$ cat src/rtl/i_ddr_align_ctrl.sv
// Purpose : word-boundary alignment / bitslip controller behind a 2-bit I_DDR input register.
// Latency : one word is assembled every 4 cycles; DATA_OUT/DATA_VALID appear the cycle after the word's last pair.
// Backpress: none, the link free-runs; EN_IN=0 drops back to IDLE and R=1 resets everything.
//
// Ports:
//   C, R           clock and synchronous active-high reset
//   EN_IN          level enable; 0 returns to IDLE from any state
//   DDR_Q          I_DDR Q: bit1 = posedge sample (earlier in time), bit0 = negedge sample
//   TRAIN_PATTERN  training word that a completed word is compared against
//   DDR_E          I_DDR register enable
//   DATA_OUT       assembled word; first-received pair lands in [7:6]
//   DATA_VALID     one-cycle strobe per word, only while LOCKED
//   LOCKED         high while locked
//   ALIGN_ERR      high while in FAIL (alignment gave up)
//   SLIP_CNT       word-boundary offset in pairs, mod 4
module i_ddr_align_ctrl #(
  parameter int unsigned MATCH_COUNT  = 4,   // consecutive matches needed to lock (1..15)
  parameter int unsigned MAX_ATTEMPTS = 16   // mismatched words tolerated before FAIL (1..255)
) (
  input  logic       C,
  input  logic       R,
  input  logic       EN_IN,
  input  logic [1:0] DDR_Q,
  input  logic [7:0] TRAIN_PATTERN,
  output logic       DDR_E,
  output logic [7:0] DATA_OUT,
  output logic       DATA_VALID,
  output logic       LOCKED,
  output logic       ALIGN_ERR,
  output logic [1:0] SLIP_CNT
);

  localparam logic [3:0] MATCH_LIM = 4'(MATCH_COUNT);
  localparam logic [7:0] ATT_LIM   = 8'(MAX_ATTEMPTS);

  typedef enum logic [2:0] {
    ST_IDLE,
    ST_FLUSH,
    ST_SEARCH,
    ST_CHECK,
    ST_LOCKED,
    ST_FAIL
  } state_t;

  state_t     state, state_nxt;
  logic [1:0] pair_cnt, pair_nxt;
  logic [3:0] match_cnt, match_nxt;
  logic [7:0] att_cnt, att_nxt;
  logic       flush_cnt, flush_nxt;
  logic [1:0] slip_nxt;
  logic [5:0] sr, sr_nxt;          // only the 6 most recent bits feed a completed word
  logic [7:0] dout_nxt;
  logic       dv_nxt;

  logic [7:0] word;
  logic       word_done;
  logic [7:0] att_inc;
  logic [3:0] match_inc;
  logic       give_up;

  assign word      = {sr, DDR_Q};
  assign word_done = (pair_cnt == 2'd3);
  assign att_inc   = att_cnt + 8'd1;
  assign match_inc = match_cnt + 4'd1;
  assign give_up   = (att_inc == ATT_LIM);

  always_comb begin
    state_nxt = state;
    pair_nxt  = pair_cnt;
    match_nxt = match_cnt;
    att_nxt   = att_cnt;
    flush_nxt = flush_cnt;
    slip_nxt  = SLIP_CNT;
    sr_nxt    = sr;
    dout_nxt  = DATA_OUT;
    dv_nxt    = 1'b0;

    if ((state != ST_IDLE) && !EN_IN) begin
      // Disable wins over everything, including a word completing this cycle.
      // The slip offset is kept so a re-enable starts from the last boundary.
      state_nxt = ST_IDLE;
      pair_nxt  = 2'd0;
      match_nxt = 4'd0;
      att_nxt   = 8'd0;
      flush_nxt = 1'b0;
      sr_nxt    = 6'd0;
    end else begin
      case (state)
        ST_IDLE: begin
          if (EN_IN) begin
            state_nxt = ST_FLUSH;
            flush_nxt = 1'b0;
          end
        end

        // Two cycles to let stale data drain out of the I_DDR register.
        ST_FLUSH: begin
          if (flush_cnt) begin
            state_nxt = ST_SEARCH;
            flush_nxt = 1'b0;
            pair_nxt  = 2'd0;
            match_nxt = 4'd0;
            att_nxt   = 8'd0;
          end else begin
            flush_nxt = 1'b1;
          end
        end

        ST_SEARCH, ST_CHECK: begin
          sr_nxt   = word[5:0];
          pair_nxt = pair_cnt + 2'd1;
          if (word_done) begin
            if (word == TRAIN_PATTERN) begin
              match_nxt = (state == ST_SEARCH) ? 4'd1 : match_inc;
              state_nxt = (match_nxt == MATCH_LIM) ? ST_LOCKED : ST_CHECK;
            end else begin
              match_nxt = 4'd0;
              att_nxt   = att_inc;
              if (give_up) begin
                state_nxt = ST_FAIL;
              end else begin
                // Bitslip: the pair counter stays at 3, so the next cycle
                // completes a word whose boundary sits one pair later.
                state_nxt = ST_SEARCH;
                slip_nxt  = SLIP_CNT + 2'd1;
                pair_nxt  = pair_cnt;
              end
            end
          end
        end

        ST_LOCKED: begin
          sr_nxt   = word[5:0];
          pair_nxt = pair_cnt + 2'd1;
          if (word_done) begin
            dout_nxt = word;
            dv_nxt   = 1'b1;
          end
        end

        ST_FAIL: begin
          // Parked until EN_IN drops.
        end

        default: begin
          state_nxt = ST_IDLE;
        end
      endcase
    end
  end

  always_ff @(posedge C) begin
    if (R) begin
      state      <= ST_IDLE;
      pair_cnt   <= 2'd0;
      match_cnt  <= 4'd0;
      att_cnt    <= 8'd0;
      flush_cnt  <= 1'b0;
      sr         <= 6'd0;
      SLIP_CNT   <= 2'd0;
      DATA_OUT   <= 8'h00;
      DATA_VALID <= 1'b0;
      DDR_E      <= 1'b0;
      LOCKED     <= 1'b0;
      ALIGN_ERR  <= 1'b0;
    end else begin
      state      <= state_nxt;
      pair_cnt   <= pair_nxt;
      match_cnt  <= match_nxt;
      att_cnt    <= att_nxt;
      flush_cnt  <= flush_nxt;
      sr         <= sr_nxt;
      SLIP_CNT   <= slip_nxt;
      DATA_OUT   <= dout_nxt;
      DATA_VALID <= dv_nxt;
      // Status outputs are registered copies of the next-state decode.
      DDR_E      <= (state_nxt != ST_IDLE) && (state_nxt != ST_FAIL);
      LOCKED     <= (state_nxt == ST_LOCKED);
      ALIGN_ERR  <= (state_nxt == ST_FAIL);
    end
  end

endmodule

$ cat config.mk
export PLATFORM = ihp-sg13g2
export DESIGN_NAME = i_ddr_align_ctrl
export DESIGN_NICKNAME = d
export VERILOG_FILES = /design/src/rtl/i_ddr_align_ctrl.sv
export SDC_FILE = /design/constraint.sdc
export NUM_CORES = 1
export LEC_CHECK = 0
export BUFFER_PORTS_ARGS = -buffer_cell sg13g2_buf_2
export CELL_PAD_IN_SITES_DETAIL_PLACEMENT = 1
export CELL_PAD_IN_SITES_GLOBAL_PLACEMENT = 1
export CORE_MARGIN = 22
export CORE_UTILIZATION = 46
export DETAILED_ROUTE_END_ITERATION = 10
export PLACE_DENSITY = 0.81
export SYNTH_ARGS = -nofsm -noshare
export SYNTH_HDL_FRONTEND = slang
export SYNTH_SLANG_ARGS = --single-unit
$ cat constraint.sdc
create_clock -name C -period 1.6 [get_ports C]
set_input_delay 0.08 -clock C [delete_from_list [all_inputs] [get_ports C]]
set_output_delay 0.08 -clock C [all_outputs]
set_load 0.005 [all_outputs]
# Word level (Yosys, flattened, before mapping)
# Cells that the tools add are included.
# word_totals
register_bits,38
output_inout_bits,14
word_cells,83
# classes
add_sub_neg,4
n_eq_ne,17
mux,26
bitwise,4
reduce_logical,20
# op_table
cell,count
two-way mux 8 bit,3
two-way mux 3 bit,7
two-way mux 4 bit,4
one-hot mux 8 bit (2 select lines),1
"== test 3 bit, second input constant",4
one-hot mux 3 bit (4 select lines),1
AND reduction 3 bit,3
nonzero test 3 bit,3
"adder 8 x 1 -> 8 bit, second input constant",1
"== test 8 x 5 -> 1 bit, second input constant",1
== test 8 bit,1
two-way mux 2 bit,4
"inequality test 2 bit, second input constant",4
one-hot mux 4 bit (2 select lines),1
"== test 3 x 2 -> 1 bit, second input constant",2
one-hot mux 2 bit (3 select lines),1
OR reduction 2 bit,3
OR reduction 3 bit,2
AND reduction 5 bit,1
"adder 2 x 1 -> 2 bit, second input constant",2
"adder 4 x 1 -> 4 bit, second input constant",1
"== test 4 x 3 -> 1 bit, second input constant",1
"inequality test 4 bit, second input constant",1
inverter 1 bit,4
other kinds (11),15

# Logic depth before layout (Yosys ltp)
# Gate-level depths: netlist (run 1).
# depth
ltp_word,10
ltp_mapped,7

# Worst setup path before layout (run 1)
# Ideal clock, no wire load.
# synth_timing
path_type,register to register
startpoint,register sr[2]
endpoint,register SLIP_CNT[1]
setup_time_ns,0.122
t_arrival_ns,1.048
slack_ns,0.430
path_stages_with_launch,6
n_path_buf,0
path_cell_list,dfrbpq_1 > xor2_1 > nor4_2 > a221oi_1 > nand3_1 > mux2_1
# synth_via
elab_chain_len,3
# synth_lines
element,line_no,rtl
from (decl),51,"logic [5:0] sr, sr_nxt;"
from (signal assigned),172,sr <= sr_nxt;
== test 8 bit,113,if (word == TRAIN_PATTERN) begin
inverter 1 bit (no source line),n/a,
AND reduction 5 bit (no source line),n/a,
to (signal assigned),173,SLIP_CNT <= slip_nxt;
to (decl),30,output logic [1:0] SLIP_CNT
# Every way passes these cells.
# A chain may end at the register's enable or synchronous reset.

# Worst setup path after layout (run 1)
# Same ends and word-level chain as after synthesis.

==> results of run 1 <==
-- final timing paths --
check	end	cells after the start
max reg2reg	SLIP_CNT[1]	5
min reg2reg	DATA_OUT[2]	2
min	SLIP_CNT[0]	2
max	SLIP_CNT[1]	5
-- layout by cell type, fill, tap and decap left out --
cell type / Yosys / layout
nand2_1: 40 / 40
dfrbpq_1: 38 / 38
tiehi: 1 / 38
a21oi_1: 28 / 28
buf_2: 2 / 26
nand3_1: 19 / 19
nor2_1: 16 / 16
buf_1: 10 / 13
and2_1: 11 / 11
o21ai_1: 9 / 9
buf_4: 0 / 9
inv_1: 6 / 8
xor2_1: 8 / 8
a22oi_1: 8 / 8
nor3_1: 8 / 8
mux2_1: 7 / 7
nor2b_1: 6 / 6
a21o_1: 6 / 6
nand2b_1: 5 / 5
nand4_1: 5 / 5
and3_1: 5 / 5
a221oi_1: 5 / 5
or2_1: 4 / 4
nand3b_1: 3 / 3
or4_1: 2 / 2
nor4_2: 2 / 2
mux2_2: 2 / 2
nor2b_2: 1 / 1
nand2_2: 1 / 1
or3_1: 1 / 1
nor4_1: 1 / 1
and4_1: 1 / 1
-- power groups by stage --
| stage | clock network, mW | logic [mW] | registers, mW |
|---|---|---|---|
| finish | 0.434 | 0.165 | 1.32 |
| detailed placement | 0 | 0.162 | 1.33 |
| global route | 0.487 | 0.180 | 1.32 |
| floorplan | 0 | 0.113 | 1.33 |
| global placement | 0 | 0.160 | 1.33 |
| CTS | 0.450 | 0.163 | 1.32 |
-- registers in the layout, summed over array words and instances (netlist names) --
register,cells
pair_cnt,2
DATA_VALID,1
SLIP_CNT,2
att_cnt,8
sr,6
DDR_E,1
state,3
match_cnt,4
LOCKED,1
DATA_OUT,8
flush_cnt,1
ALIGN_ERR,1
-- logic make-up after synthesis --
group / synth area share
AO/OA/AOI/OAI: 0.1411
XOR/XNOR: 0.02869
buffers and inverters: 0.03631
flip-flops: 0.4599
multiplexers: 0.04124
other: 0.001793
AND/OR/NAND/NOR: 0.2909
-- layer usage --
layer	up-vias	wire [µm]	part of all wire	GRT usage
Metal1	1059	-	-	-
Metal2	950	4647	0.56	0.1584
Metal3	17	3538	0.43	0.09183
Metal4	0	69	0.0084	0
Metal5	-	0	0	0
-- metrics by stage --
step	utilization	hold WS [ns]	power, mW
after floorplan	-	0.1858	1.440
after global placement	0.5338	0.2711	1.493
after detailed placement	0.5338	0.2680	1.495
after CTS	0.5504	0.03168	1.930
after global routing	0.5504	0.02142	1.984
final	0.5504	0.03302	1.917
-- layout make-up --
type | instances | area share
flip-flops and latches | 38 | 0.3983
tie cells | 38 | 0.05901
clock buffers | 9 | 0.02795
clock inverters | 2 | 0.002329
multi-input cells | 204 | 0.4348
repair buffers | 39 | 0.07065
inverters | 6 | 0.006988
-- worst max-delay path, stage by stage, from the launching register on --
cell and delay [ns]:
dfrbpq_1 0.21, xor2_1 0.12, nor4_2 0.36, a221oi_1 0.31
nand3_1 0.11, mux2_1 0.17
==> out/qor.txt, run 1 <==
Headroom to the max-slew limit -> 0.8197
Unique cell type count in the Yosys netlist -> 32
Router iterations before antenna repair -> 4
Measured slew at the worst slew-check pin -> 0.4521 ns
Number of core rows -> 24
Final clock skew -> 0.006748 ns
Leading cell type by number of instances after synthesis -> nand2_1
Switching power total -> 0.3480 mW
Origin of the worst setup path -> sr[2]
Iteration-0 DRC Markers -> 90
Final ANT Viol Nets -> 0
Final Hold Fails -> 0
Hold path startpoint -> R
Final setup fails -> 0
Part of the total power dissipated in sequential elements -> 0.687
Part of the total power dissipated in the clock network -> 0.226
Total Routed Length -> 8.255 mm
Mapped cell area -> 4048 µm²
Power Internal -> 1.568 mW
Leading post-synthesis cells by cell area -> dfrbpq_1 46%, nand2_1 7.2%, a21oi_1 6.3%
Worst setup slack after placement -> 0.2289 ns
Power density over the cells -> 410.1 nW/µm²
Yosys top cell area share -> 0.4599
Top-level I/O count -> 27
Total area of multi-input combinational cells -> 2032 µm²
Part of the Yosys area used for sequential elements -> 0.4599
Static leakage -> 221.4 nW
Share of layout cells above drive strength 1 -> 0.1220
Reg-to-reg startpoint -> sr[2]
Vias in the first global route -> 2,149
Die area -> 18,990 µm²
Final critical-path setup slack -> 0.2037 ns
Combinational power share -> 0.086
Top_reg_cell synth -> dfrbpq_1
Via count -> 2,026
CTS tree -> built
Leading area contributor after synthesis -> dfrbpq_1
Area added between synthesis and finish -> 15.46%
Clock insertion delay at the later pin of the skew report -> 0.23 ns
Max Buffers Root-to-Sink -> 2
Switching share of power -> 0.1816
Setup_tns -> 0 ns
Critical Setup Path Class -> flop to flop
Routed wire per std cell -> 24.57 µm
Total cell area at the placement stage -> 4532 µm²
Register cell area after layout -> 1862 µm²
Outcome -> complete, no violations
Pins over their fanout limit -> 0
Core area -> 8491 µm²
Maximum vdd ir drop -> 0.004894 V
CP required -> 1.71 ns
DP Cell Count -> 325
Slew Viols, Final -> 0
Number of well-tap cells placed -> 0
Total routing usage reported by global routing -> 0.06046
Flip-flop and latch count after synthesis -> 38
Synthesized instance count -> 262
Category of the worst setup path launch point -> flop
Inserted Diodes -> 0
Number of antenna violations at the first check in global routing -> 0
Global placer's final weighted congestion -> 0.4920
Worst-path fanout max -> 8
Residual overflow from global routing -> 0
Final non-filler cell total -> 336
Max-capacitance violation count -> 0
Clock slew at the register clock pins of the worst setup and hold paths -> 0.04 ns
Initial core utilization -> 0.4767
H-tree depth reported by CTS -> 3
Setup repair after global routing missed its margin -> false
Height of the die -> 137.8 µm
Shortest clock period the worst path allows after layout -> 1.396 ns
Yosys warning count -> 1
Setup fix buffers added after clock tree synthesis -> 0
Post-route fraction of the period consumed by the critical path -> 0.8727
Number of design rule violations left after detail routing -> 0
Width of the die -> 137.8 µm
# nets final -> 349
Register-to-Register Setup Slack -> 0.20 ns
Worst Hold Class -> input port to flop
Top cells by instance count after synthesis -> 40 x nand2_1, 38 x dfrbpq_1, 28 x a21oi_1
Post-layout instance area -> 4674 µm²
Fillcell total -> 599
Cells resized by post-CTS repair -> 0
TritonCTS buffer count -> 9
Achievable frequency -> 716.2 MHz
Hold buffers post-CTS -> 0
Mean cell area of the mapped netlist -> 15.45 µm²
CTS Root Cell -> buf_4
Maximum number of pins on one net before global-route repair -> 9
Number of clock sinks seen by CTS -> 38
Via density -> 6.030
Detailed-placement wirelength estimate -> 6.391 mm
Kind of end point of the critical path -> flop
Data arrival, critical path -> 1.50 ns
First-pass GRT wire length -> 13.13 mm
Count of port buffers added during placement -> 26
Power figures use the tool's default switching activity.
==> run 2: changes to the inputs <==
- CORE_UTILIZATION: 46 -> 45
- PLACE_DENSITY: 0.81 -> 0.79
==> run 2 against run 1 <==
First-iteration DRC count is 6.7% higher; clock-buffer cell count is the same; sequential share of layout area is 0.25 points lower; clock power fell by 3%; core utilization is 0.22 points lower; worst hold slack better by 0.012 ns; register-to-register slack hardly changed; highest routed layer unchanged; critical path type unchanged; via count decreased by 3.1%; non-clock buffer count rose by 4.
==> out/qor.txt, run 2 (same netlist as run 1, synthesis figures left out) <==
Outcome -> complete, no violations
CP required -> 1.70 ns
Slew Viols, Final -> 0
Category of the worst setup path launch point -> flop
First-pass GRT wire length -> 13.26 mm
Number of core rows -> 24
CTS tree -> built
Final non-filler cell total -> 340
Die area -> 19,280 µm²
Inserted Diodes -> 0
Kind of end point of the critical path -> flop
Worst setup slack after placement -> 0.2597 ns
Number of antenna violations at the first check in global routing -> 0
Worst-path fanout max -> 8
Clock slew at the register clock pins of the worst setup and hold paths -> 0.04 ns
Metal4 routed wirelength -> 49 µm
Number of well-tap cells placed -> 0
Router iterations before antenna repair -> 3
# nets final -> 353
Worst Hold Class -> input port to flop
Static leakage -> 223.0 nW
Shortest clock period the worst path allows after layout -> 1.398 ns
Commonest non-fill, non-tap cell in the layout -> nand2_1
Overall power consumption -> 1.902 mW
Final clock skew -> 0.005747 ns
Via count -> 1,963
Total Routed Length -> 8.118 mm
Total routing usage reported by global routing -> 0.06125
Number of clock sinks seen by CTS -> 38
Final ANT Viol Nets -> 0
H-tree depth reported by CTS -> 3
Final setup fails -> 0
Commonest cells after routing, fill and taps aside -> 40 x nand2_1, 38 x dfrbpq_1, 38 x tiehi
Share of layout cells above drive strength 1 -> 0.1206
Final Hold Fails -> 0
Area added between synthesis and finish -> 16.18%
Setup fix buffers added after clock tree synthesis -> 0
Number of design rule violations left after detail routing -> 0
Detailed-placement wirelength estimate -> 6.418 mm
Setup_tns -> 0 ns
Routed wire per std cell -> 23.88 µm
Max-capacitance violation count -> 0
Pins over their fanout limit -> 0
DP Cell Count -> 329
Fillcell total -> 616
Via density -> 5.774
Leading registers by flop count -> DATA_OUT x8, att_cnt x8, sr x6
Core area -> 8578 µm²
Achievable frequency -> 715.5 MHz
Setup repair after global routing missed its margin -> false
Power density over the cells -> 404.4 nW/µm²
CTS Root Cell -> buf_4
Max Buffers Root-to-Sink -> 2
Routed length on Metal2 -> 4.519 mm
Critical Setup Path Class -> flop to flop
Iteration-0 DRC Markers -> 96
Detailed-routed wire length on Metal3 -> 3.548 mm
Data arrival, critical path -> 1.50 ns
Final critical-path setup slack -> 0.2023 ns
Vias in the first global route -> 2,136
Worst hold slack -> 0.04452 ns
Clock insertion delay at the later pin of the skew report -> 0.23 ns
Cells resized by post-CTS repair -> 0
Headroom to the max-slew limit -> 0.8209
Measured slew at the worst slew-check pin -> 0.4491 ns
Top-level I/O count -> 27
Count of port buffers added during placement -> 26
Initial core utilization -> 0.4719
Hold buffers post-CTS -> 0
Global placer's final weighted congestion -> 0.4928
TritonCTS buffer count -> 9
Post-route fraction of the period consumed by the critical path -> 0.8735
Height of the die -> 138.8 µm
Maximum number of pins on one net before global-route repair -> 9
Maximum vdd ir drop -> 0.003435 V
Width of the die -> 138.8 µm
Residual overflow from global routing -> 0
-- run 2: changes by cell type in the layout (fill, tap and decap cells not counted), sizes merged --
cell	previous run	this run
buf	48	52
-- run 2: through the flow --
step | utilization | area [µm²]
5_1_grt | 0.5482 | 4703
2_1_floorplan | - | 4316
3_3_place_gp | 0.5317 | 4561
6_report | 0.5482 | 4703
4_1_cts | 0.5482 | 4703
3_5_place_dp | 0.5317 | 4561
-- run 2: power breakdown --
part | total [mW] | switching, mW | internal (mW)
Clock | 0.422 | 0.212 | 0.210
Sequential | 1.32 | 0.0155 | 1.30
Combinational | 0.160 | 0.106 | 0.0545
-- run 2: worst max-delay path, stage by stage, from the launching register on --
cell and delay (ns):
dfrbpq_1 0.23, buf_1 0.12, or4_1 0.25, nand2_1 0.17
buf_1 0.21, nand3_1 0.12, mux2_1 0.13, nand3_1 0.04
-- run 2: final cells by class --
type,count,area [µm²],share of cell area
clock buffers,9,130.6,0.02778
clock inverters,2,10.89,0.002315
inverters,6,32.66,0.006944
multi-input cells,204,2032,0.4321
flip-flops and latches,38,1862,0.3958
tie cells,38,275.8,0.05864
repair buffers,43,359.3,0.07639
-- run 2: layer usage --
layer   GRT usage  share of wire  up-vias
Metal1          -              -     1070
Metal2     0.1573           0.56      885
Metal3    0.09523           0.44        8
Metal4          0         0.0060        0
Metal5          0              0        -
-- run 2: final timing paths --
kind / startpoint / to / slack (ns) / cells after the start
hold reg to reg: DATA_OUT[1] / DATA_OUT[1] / 0.30 / 2
setup reg to reg: state[1] / att_cnt[7] / 0.20 / 7
setup / recovery: state[1] / att_cnt[7] / 0.20 / 7
hold / removal: R / SLIP_CNT[0] / 0.04 / 2
==> run 3: changes to the inputs <==
- CORE_UTILIZATION: 45 -> 42
- PLACE_DENSITY: 0.79 -> 0.78
- clock period: 1.6 -> 1.2 ns (I/O delays scaled with it)
==> run 3 against run 2 <==
Largest cell class unchanged; critical endpoint is now match_cnt[1]; maximum frequency rose by 19%; via count is 8.2% higher; largest power group unchanged; non-clock buffer count up 37.
==> out/qor.txt, run 3 (same netlist as run 1, synthesis figures left out) <==
TritonCTS buffer count -> 9
Measured slew at the worst slew-check pin -> 0.2370 ns
Max-capacitance violation count -> 0
Library cell contributing the largest single delay on the critical path -> nor4_2
Top-level I/O count -> 27
Worst-path fanout max -> 6
Shortest clock period the worst path allows after layout -> 1.170 ns
Residual overflow from global routing -> 0
Commonest non-fill, non-tap cell in the layout -> buf_1
CTS tree -> built
Switching power total -> 0.4938 mW
Slew Viols, Final -> 0
H-tree depth reported by CTS -> 3
# nets final -> 390
Kind of end point of the critical path -> flop
Initial core utilization -> 0.4375
Origin of the worst setup path -> sr[2]
Max Buffers Root-to-Sink -> 2
Outcome -> complete, no violations
Number of core rows -> 25
Post-route fraction of the period consumed by the critical path -> 0.9750
Switching share of power -> 0.1888
Cell class contributing the biggest share of worst-path delay -> simple AND/OR/NAND/NOR gates
Detailed-placement wirelength estimate -> 6.885 mm
Number of well-tap cells placed -> 0
Delay contributed by the slowest stage of the critical path -> 0.23 ns
Final Hold Fails -> 0
Worst Hold Class -> input port to flop
Router iterations before antenna repair -> 4
Vias in the first global route -> 2,249
Data arrival, critical path -> 1.27 ns
Leading registers by flop count -> DATA_OUT x8, att_cnt x8, sr x6
Height of the die -> 142.2 µm
Setup repair after global routing missed its margin -> true
Final clock skew -> 0.009633 ns
Hold path startpoint -> R
CTS Root Cell -> buf_4
Pins over their fanout limit -> 0
Total cell area at the placement stage -> 4790 µm²
Via count -> 2,124
Hold buffers post-CTS -> 0
Post-layout instance area -> 5084 µm²
Final setup fails -> 0
Total Routed Length -> 9.016 mm
Clock slew at the register clock pins of the worst setup and hold paths -> 0.04 ns
Part of the total power dissipated in the clock network -> 0.226
Combinational power share -> 0.102
Share of layout cells above drive strength 1 -> 0.1963
Maximum number of pins on one net before global-route repair -> 9
Critical Setup Path Class -> flop to flop
Number of antenna violations at the first check in global routing -> 0
Final critical-path setup slack -> 0.03004 ns
Global placer's final weighted congestion -> 0.4981
Overall power consumption -> 2.616 mW
Maximum vdd ir drop -> 0.004099 V
Width of the die -> 142.2 µm
Headroom to the max-slew limit -> 0.9055
Core area -> 9253 µm²
Part of the total power dissipated in sequential elements -> 0.672
Commonest cells after routing, fill and taps aside -> 45 x buf_1, 39 x nand2_1, 38 x tiehi
Category of the worst setup path launch point -> flop
Number of design rule violations left after detail routing -> 0
Achievable frequency -> 854.7 MHz
Number of buffers and inverters on the critical path -> 1
Power density over the cells -> 514.6 nW/µm²
Via density -> 5.634
Inserted Diodes -> 0
Die area -> 20,210 µm²
Worst setup slack after placement -> -0.05245 ns
Clock insertion delay at the later pin of the skew report -> 0.23 ns
Area added between synthesis and finish -> 25.59%
Reg-to-reg startpoint -> sr[2]
Number of clock sinks seen by CTS -> 38
Final ANT Viol Nets -> 0
Fillcell total -> 658
Total routing usage reported by global routing -> 0.06221
Iteration-0 DRC Markers -> 101
Count of port buffers added during placement -> 26
Routed wire per std cell -> 23.92 µm
First-pass GRT wire length -> 13.99 mm
CP required -> 1.30 ns
Ordered list of cells on the worst path -> xor2_1 -> nor4_2 -> buf_2 -> nand3_1 -> and2_2 -> nor3_2
Static leakage -> 243.1 nW
Power Internal -> 2.122 mW
==> run 3: power by group through the flow <==
stage,clock network [mW],registers [mW],logic [mW]
2_1_floorplan,0,1.77,0.151
3_3_place_gp,0,1.78,0.243
3_5_place_dp,0,1.78,0.247
4_1_cts,0.612,1.75,0.250
5_1_grt,0.656,1.76,0.293
6_report,0.590,1.76,0.267
==> run 3: final timing paths <==
check	endpoint	cells after the start	slack, ns
hold / removal	SLIP_CNT[0]	2	0.02
setup / recovery	match_cnt[1]	6	0.03
setup reg to reg	match_cnt[1]	6	0.03
hold reg to reg	DATA_OUT[4]	2	0.30
==> run 3: stage by stage <==
stage / hold slack, ns / util / TNS (ns) / instances
after floorplan: 0.1658 / - / 0 / 299
after global placement: 0.2511 / 0.5176 / -0.01262 / 357
after detailed placement: 0.2575 / 0.5176 / -0.07460 / 357
after CTS: 0.006713 / 0.5351 / -0.001156 / 369
after global routing: 0.0009612 / 0.5494 / -0.06259 / 377
final: 0.01561 / 0.5494 / 0 / 377
==> run 3: timing repair <==
action                                  in CTS  in global routing
gates resized for setup                      5                 22
cloned                                       0                  0
endpoints found under the setup margin       8                 29
pin swaps                                    2                 17
setup buffers                                1                  8
==> run 3: worst reg2reg max path, delay by kind of cell, from the launching register on <==
family	cells	stage delay, ns
buf+inv	1	0.17
flops	1	0.19
simple gates	4	0.58
xor+xnor	1	0.10
==> run 3: metal layers <==
metal   routed length (µm)  track usage  vias to the layer above  part of all wire
Metal5                   2            0                        -           0.00022
Metal4                 143            0                        2             0.016
Metal3                3715      0.09175                       29              0.41
Metal2                5154       0.1667                      955              0.57
Metal1                   -            -                     1138                 -
==> run 3: cell type report <==
class / count / area (µm²) / share of cell area
Clock inverter: 2 / 10.89 / 0.002141
Multi-Input combinational cell: 204 / 2096 / 0.4122
Timing Repair Buffer: 80 / 658.6 / 0.1296
Sequential cell: 38 / 1880 / 0.3697
Tie cell: 38 / 275.8 / 0.05425
Inverter: 6 / 32.66 / 0.006424
Clock buffer: 9 / 130.6 / 0.02570
